[config.mk]
export PLATFORM = ihp-sg13g2
export DESIGN_NAME = four_bit_adder_subtractor
export DESIGN_NICKNAME = d
export VERILOG_FILES = /design/src/rtl/four_bit_adder_subtractor.sv
export SDC_FILE = /design/constraint.sdc
export NUM_CORES = 1
export LEC_CHECK = 0
export BUFFER_PORTS_ARGS = -buffer_cell sg13g2_buf_2
export CAP_MARGIN = 20
export CORE_AREA = 20 20 83 86
export CTS_CLUSTER_SIZE = 6
export DETAILED_ROUTE_END_ITERATION = 7
export DIE_AREA = 0 0 103 106
export SLEW_MARGIN = 5
export SYNTH_ARGS = -nofsm -noshare
export SYNTH_HDL_FRONTEND = slang
export SYNTH_SLANG_ARGS = --single-unit
[constraint.sdc]
create_clock -name clk -period 1.8 [get_ports clk]
set_clock_uncertainty 0.1 [all_clocks]
set_input_delay 0.36 -clock clk [delete_from_list [all_inputs] [get_ports clk]]
set_output_delay 0.36 -clock clk [all_outputs]
set_load 0.1 [all_outputs]
[src/rtl/four_bit_adder_subtractor.sv]
// Registered WIDTH-bit two's-complement adder/subtractor built from explicit
// ripple-carry full-adder cells. Result = A + B (subtract=0) or A - B (subtract=1).
// Optional flags: define ADDSUB_FLAGS_EN to compute and register Overflow and Zero;
// without it both are tied to 0 and no flag flops exist.
module four_bit_adder_subtractor #(
  parameter int unsigned WIDTH = 4
) (
  input  logic             clk,
  input  logic             rst,
  input  logic [WIDTH-1:0] A,
  input  logic [WIDTH-1:0] B,
  input  logic             subtract,
  output logic [WIDTH-1:0] Result,
  output logic             Cout,
  output logic             Overflow,
  output logic             Zero
);

  logic [WIDTH-1:0] bx_c;
  logic [WIDTH-1:0] sum_c;
  logic [WIDTH:0]   carry_c;

  logic [WIDTH-1:0] result_q, result_d;
  logic             cout_q,   cout_d;

  // Ripple-carry chain: B inverted and carry-in set when subtracting.
  always_comb begin
    bx_c       = B ^ {WIDTH{subtract}};
    sum_c      = '0;
    carry_c    = '0;
    carry_c[0] = subtract;
    for (int i = 0; i < int'(WIDTH); i++) begin
      sum_c[i]     = A[i] ^ bx_c[i] ^ carry_c[i];
      carry_c[i+1] = (A[i] & bx_c[i]) | (carry_c[i] & (A[i] ^ bx_c[i]));
    end
  end

  // Next-state values for the result pipeline stage.
  always_comb begin
    result_d = sum_c;
    cout_d   = carry_c[WIDTH];
  end

  // Output pipeline register with synchronous reset.
  always_ff @(posedge clk) begin
    if (rst) begin
      result_q <= '0;
      cout_q   <= 1'b0;
    end else begin
      result_q <= result_d;
      cout_q   <= cout_d;
    end
  end

  assign Result = result_q;
  assign Cout   = cout_q;

`ifdef ADDSUB_FLAGS_EN
  logic overflow_q, overflow_d;
  logic zero_q,     zero_d;

  // Signed overflow from the top two carries; zero from the raw sum.
  always_comb begin
    overflow_d = carry_c[WIDTH] ^ carry_c[WIDTH-1];
    zero_d     = ~|sum_c;
  end

  // Flag pipeline register, reset to 0 alongside the result.
  always_ff @(posedge clk) begin
    if (rst) begin
      overflow_q <= 1'b0;
      zero_q     <= 1'b0;
    end else begin
      overflow_q <= overflow_d;
      zero_q     <= zero_d;
    end
  end

  assign Overflow = overflow_q;
  assign Zero     = zero_q;
`else
  assign Overflow = 1'b0;
  assign Zero     = 1'b0;
`endif

endmodule

==> flow_metrics.env, run 1 <==
export IMPL_status="completed"
export IMPL_fin_tns_setup_ps=0
export IMPL_drive_gt1_share_pct=24.32
export IMPL_critPathBufInv=1
export IMPL_ctsHoldBuffers=0
export IMPL_numPortBuffers=15
export IMPL_path_class="in2reg"
export IMPL_dr_pass1_iters=4
export IMPL_pre_cts_slack_ps=273.9
export IMPL_grt_ovfl_total=0
export IMPL_min_path_cells=2
export IMPL_grt_max_degree=7
export IMPL_ir_drop_v=0.0003463
export IMPL_synth_area_leaders="dfrbpq_1 (34%), xnor2_1 (14%), nor2_1 (6.1%), a22oi_1 (4.6%), xor2_1 (4.1%)"
export IMPL_cp_top_family="compound AO/OA/AOI/OAI gates"
export IMPL_netlist_area_um2=713.1
export IMPL_total_power_uw=341.6
export IMPL_p_leak_nw=178.0
export IMPL_worst_path_max_delay_cell="nand3_1"
export IMPL_totalWireLength_mm=1.358
export IMPL_cp_arrival_ps=1300
export IMPL_period_minus_slack_ps=1382
export IMPL_hpwl_mm=1.205
export IMPL_io_pins=18
export IMPL_slowest_delay_ps=220
export IMPL_grt_pass1_wl_mm=2.116
export IMPL_rsz0062_at_grt="no"
export IMPL_wl_per_cell_um=18.35
export IMPL_cts_sinks=5
export IMPL_ys_types=20
export IMPL_crit_fanout=6
export IMPL_syn2layout_area_growth_pct=26.72
export IMPL_cap_violations=0
export IMPL_critPathCaptureType="register"
export IMPL_dpl_cell_count=70
export IMPL_nWellTaps=0
export IMPL_path_cells="buf_2 -> nor2b_1 -> o21ai_1 -> nand3_1 -> a21o_1 -> a22oi_1 -> mux2_1"
export IMPL_antenna_found_initial=0
export IMPL_core_um2=3774
export IMPL_fanout_violations=0
export IMPL_topRoutingLayerUsed="Metal4"
export IMPL_yosysWarnings=1
export IMPL_startpoint_type="primary input"
export IMPL_cp_required_ps=1720
export IMPL_synth_area_per_cell_um2=13.71
export IMPL_ys_flop_type="dfrbpq_1"
export IMPL_tightestPinTransition_ps=215.2
export IMPL_wl_metal4_um=17
export IMPL_hold_path_class="in2reg"
export IMPL_drt_antenna_violating_nets=0
export IMPL_min_from="rst"
export IMPL_synth_seq_area_share_pct=34.36
export IMPL_min_period_over_period_pct=76.77
export IMPL_cts_setup_buffers=0
export IMPL_powerDensity_nw_per_um2=378.0
export IMPL_fp_row_count=16
export IMPL_cts_tree="built"
export IMPL_wl_metal2_um=736
export IMPL_diodes=0
export IMPL_viasPerCell=4.716
export IMPL_drt_iter0_drc=39
export IMPL_synthTopCellsByCount="xnor2_1 (7), nor2_1 (6), dfrbpq_1 (5)"
export IMPL_synth_top_cell_area_share_pct=34.36
export IMPL_fp_dieW_um=103
export IMPL_clkTransAtPathRegs_ps=30
export IMPL_ctsResizeCount=0
export IMPL_cts_root_buf="buf_2"
export IMPL_min_to="Result[2]"
export IMPL_slew_headroom_pct=91.42
export IMPL_htreeDepth=1
export IMPL_hold_violations=0
export IMPL_clk_path_buf_depth=2
export IMPL_globalplace_congestion=0.5047
export IMPL_syn_inst=52
export IMPL_slew_violations=0
export IMPL_drc=0
export IMPL_die_height_um=106
export IMPL_yosysMostFrequentCell="xnor2_1"
export IMPL_hold_slack_ps=277.6
export IMPL_dr_wl_metal3_um=605
export IMPL_finalWorstSetupSlack_ps=418.1
export IMPL_numCtsBuffers=3
export IMPL_grtUsageTotal_pct=1.850
export IMPL_stdcell_count=74
export IMPL_setup_viol=0
export IMPL_yosys_register_bits=5
export IMPL_grt_pass1_vias=369
export IMPL_yosysTopAreaCell="dfrbpq_1"
export IMPL_vias=349
export IMPL_die_area_um2=10920
export IMPL_fin_nets=86
export IMPL_start_util_pct=18.89
export IMPL_fmax_mhz=723.7
-- cells by family (layout without fill, tap and decap cells) --
| kind of cell | count (synthesis) | count (layout) | share of synthesized area (%) |
|---|---|---|---|
| and+or+nand+nor | 20 | 20 | 23.92 |
| AOI/OAI and AO/OA | 10 | 10 | 14.49 |
| xor gates and xnor gates | 9 | 9 | 18.32 |
| DFF | 5 | 5 | 34.36 |
| buffers and inverters | 5 | 22 | 4.326 |
| other | 2 | 7 | 2.036 |
| muxes | 1 | 1 | 2.545 |
-- flip-flops by register name (all words and copies together), names as in the netlist --
signal	count
Cout	1
Result	4
-- per-stage QoR --
step / util [%] / instance area (µm²)
after global placement: 23.08 / 870.9
after CTS: 23.94 / 903.6
after global routing: 23.94 / 903.6
after detailed placement: 23.08 / 870.9
after floorplan: - / 749.3
final: 23.94 / 903.6
-- layout make-up --
| cell class | count | area (µm²) |
|---|---|---|
| fillers | 285 | 2870 |
| inverters | 3 | 16.33 |
| clock buffers | 3 | 27.22 |
| multi-input cells | 40 | 422.8 |
| clock inverters | 1 | 5.443 |
| flip-flops and latches | 5 | 244.9 |
| tie cells | 7 | 50.80 |
| repair buffers | 15 | 136.1 |
-- worst max-delay path by stage --
stage	cells past startpoint	to	startpoint
floorplan	6	Result[3]	subtract
global placement	7	Result[3]	subtract
detailed placement	7	Result[3]	subtract
CTS	7	Result[3]	subtract
global route	7	Result[3]	subtract
finish	7	Result[3]	subtract
-- per-layer routing --
metal | track usage, % | up-vias
Metal1 | - | 212
Metal5 | 0 | -
Metal3 | 2.765 | 4
Metal4 | 0 | 0
Metal2 | 4.966 | 133
-- cell usage in the layout (no fill, tap or decap), types with 3 or more instances in the layout --
cell	count
a21oi_1	3
a22oi_1	3
and2_1	3
buf_2	18
dfrbpq_1	5
inv_1	4
nor2_1	6
nor2b_1	3
tiehi	5
xnor2_1	7
-- report_power, final --
group	internal, mW	total (mW)	switching [mW]
Combinational	0.0340	0.115	0.0810
Sequential	0.166	0.167	0.00148
Clock	0.0342	0.0595	0.0250
No activity file was read; power rests on OpenSTA's default activity.
==> run 2, diff against run 1 <==
==> constraint.sdc (replaced) <==
create_clock -name clk -period 1.3 [get_ports clk]
set_clock_uncertainty 0.1 [all_clocks]
set_input_delay 0.26 -clock clk [delete_from_list [all_inputs] [get_ports clk]]
set_output_delay 0.26 -clock clk [all_outputs]
set_load 0.1 [all_outputs]
==> flow_metrics.env, run 2 (synthesized netlist as in run 1, its figures left out) <==
export IMPL_p_leak_nw=176.6
export IMPL_min_to="Result[1]"
export IMPL_min_path_cells=2
export IMPL_drt_antenna_violating_nets=0
export IMPL_numCtsBuffers=3
export IMPL_die_height_um=106
export IMPL_cts_setup_buffers=0
export IMPL_path_cells="buf_2 -> nor2b_1 -> a22oi_1 -> nand3_1 -> buf_2 -> a21oi_1 -> a22oi_1 -> mux2_1"
export IMPL_cts_root_buf="buf_2"
export IMPL_tightestPinTransition_ps=214.8
export IMPL_wl_per_cell_um=17.77
export IMPL_status="completed"
export IMPL_fin_tns_setup_ps=0
export IMPL_slew_violations=0
export IMPL_fanout_violations=0
export IMPL_ir_drop_v=0.0009082
export IMPL_diodes=0
export IMPL_cp_required_ps=1230
export IMPL_cp_top_family="compound AO/OA/AOI/OAI gates"
export IMPL_viasPerCell=4.768
export IMPL_min_period_over_period_pct=91.46
export IMPL_layout_common_cells="buf_2 (19), xnor2_1 (7), buf_1 (7), nor2_1 (6)"
export IMPL_die_area_um2=10920
export IMPL_hold_slack_ps=175.3
export IMPL_place_area_um2=930.8
export IMPL_mostFrequentLayoutCell="buf_2"
export IMPL_p_switching_uw=153.6
export IMPL_hold_violations=0
export IMPL_dr_pass1_iters=3
export IMPL_clkTransAtPathRegs_ps=30
export IMPL_grtUsageTotal_pct=2.061
export IMPL_min_from="rst"
export IMPL_htreeDepth=1
export IMPL_crit_fanout=4
export IMPL_cts_tree="built"
export IMPL_worst_path_max_delay_cell="mux2_1"
export IMPL_nWellTaps=0
export IMPL_antenna_found_initial=0
export IMPL_final_util_pct=25.53
export IMPL_io_pins=18
export IMPL_fp_dieW_um=103
export IMPL_critPathCaptureType="register"
export IMPL_grt_max_degree=7
export IMPL_setup_viol=0
export IMPL_syn2layout_area_growth_pct=35.11
export IMPL_drt_iter0_drc=13
export IMPL_seqPwrFrac_pct=47.9
export IMPL_ctsResizeCount=0
export IMPL_drive_gt1_share_pct=23.17
export IMPL_drc=0
export IMPL_cap_violations=0
export IMPL_cts_sinks=5
export IMPL_start_util_pct=18.89
export IMPL_grt_pass1_vias=414
export IMPL_postLayoutCellArea_um2=963.4
export IMPL_powerDensity_nw_per_um2=500.9
export IMPL_p_int_uw=328.8
export IMPL_grt_ovfl_total=0
export IMPL_critPathBufInv=2
export IMPL_largest_reg_flops=4
export IMPL_fmax_mhz=841.1
export IMPL_p_comb_share_pct=34.6
export IMPL_swShare_pct=31.83
export IMPL_slew_headroom_pct=91.43
export IMPL_rsz0062_at_grt="no"
export IMPL_pwr_share_clk_pct=17.4
export IMPL_clk_path_buf_depth=2
export IMPL_numPortBuffers=15
export IMPL_startpoint_type="primary input"
export IMPL_fp_row_count=16
export IMPL_period_minus_slack_ps=1189
export IMPL_fin_nets=94
export IMPL_core_um2=3774
export IMPL_path_class="in2reg"
export IMPL_globalplace_congestion=0.5060
export IMPL_vias=391
export IMPL_grt_pass1_wl_mm=2.404
export IMPL_slowest_delay_ps=180
export IMPL_cp_arrival_ps=1110
export IMPL_totalWireLength_mm=1.457
export IMPL_ctsHoldBuffers=0
export IMPL_hold_path_class="in2reg"
## run 2: cell types whose count changed in the layout (fill, tap and decap cells not counted), sizes merged
cell  delta
buf      +8
## run 2: layout make-up
type                            instances  area [µm²]
Fill cell                             281        2811
Tie cell                                7       50.80
Inverter                                3       16.33
Multi-Input combinational cell         40       422.8
Sequential cell                         5       244.9
Timing Repair Buffer                   23       196.0
Clock inverter                          1       5.443
Clock buffer                            3       27.22
## run 2: per-stage QoR
stage | total power, mW | worst slack, ps | std cells
4_1_cts | 0.4851 | 105.9 | 82
5_1_grt | 0.5033 | 3.303 | 82
6_report | 0.4826 | 111.0 | 82
3_5_place_dp | 0.4011 | -42.33 | 78
2_1_floorplan | 0.3558 | 55.00 | 57
3_3_place_gp | 0.3982 | 7.443 | 78
## run 2: routing by layer
metal	global-route usage, %	routed length, µm	share of wire, %	up-vias
Metal2	5.609	801	55	154
Metal4	0	21	1.4	0
Metal5	0	0	0	-
Metal3	3.028	634	44	8
Metal1	-	-	-	229
## run 2: worst max-delay path by stage
| stage | from | endpoint | slack, ps | cells past startpoint |
|---|---|---|---|---|
| CTS | subtract | Result[3] | 110 | 8 |
| finish | subtract | Result[3] | 110 | 8 |
| detailed placement | subtract | Result[3] | -40 | 8 |
| floorplan | subtract | Result[3] | 60 | 6 |
| global placement | subtract | Result[3] | 7 | 8 |
| global route | subtract | Result[3] | 3 | 8 |
## run 2: power groups by stage
| stage | Clock, mW | Sequential (mW) | Combinational, mW |
|---|---|---|---|
| final | 0.0842 | 0.231 | 0.167 |
| after floorplan | 0 | 0.293 | 0.0624 |
| after global placement | 0 | 0.233 | 0.165 |
| after global routing | 0.0902 | 0.233 | 0.180 |
| after detailed placement | 0 | 0.233 | 0.168 |
| after CTS | 0.0857 | 0.231 | 0.168 |
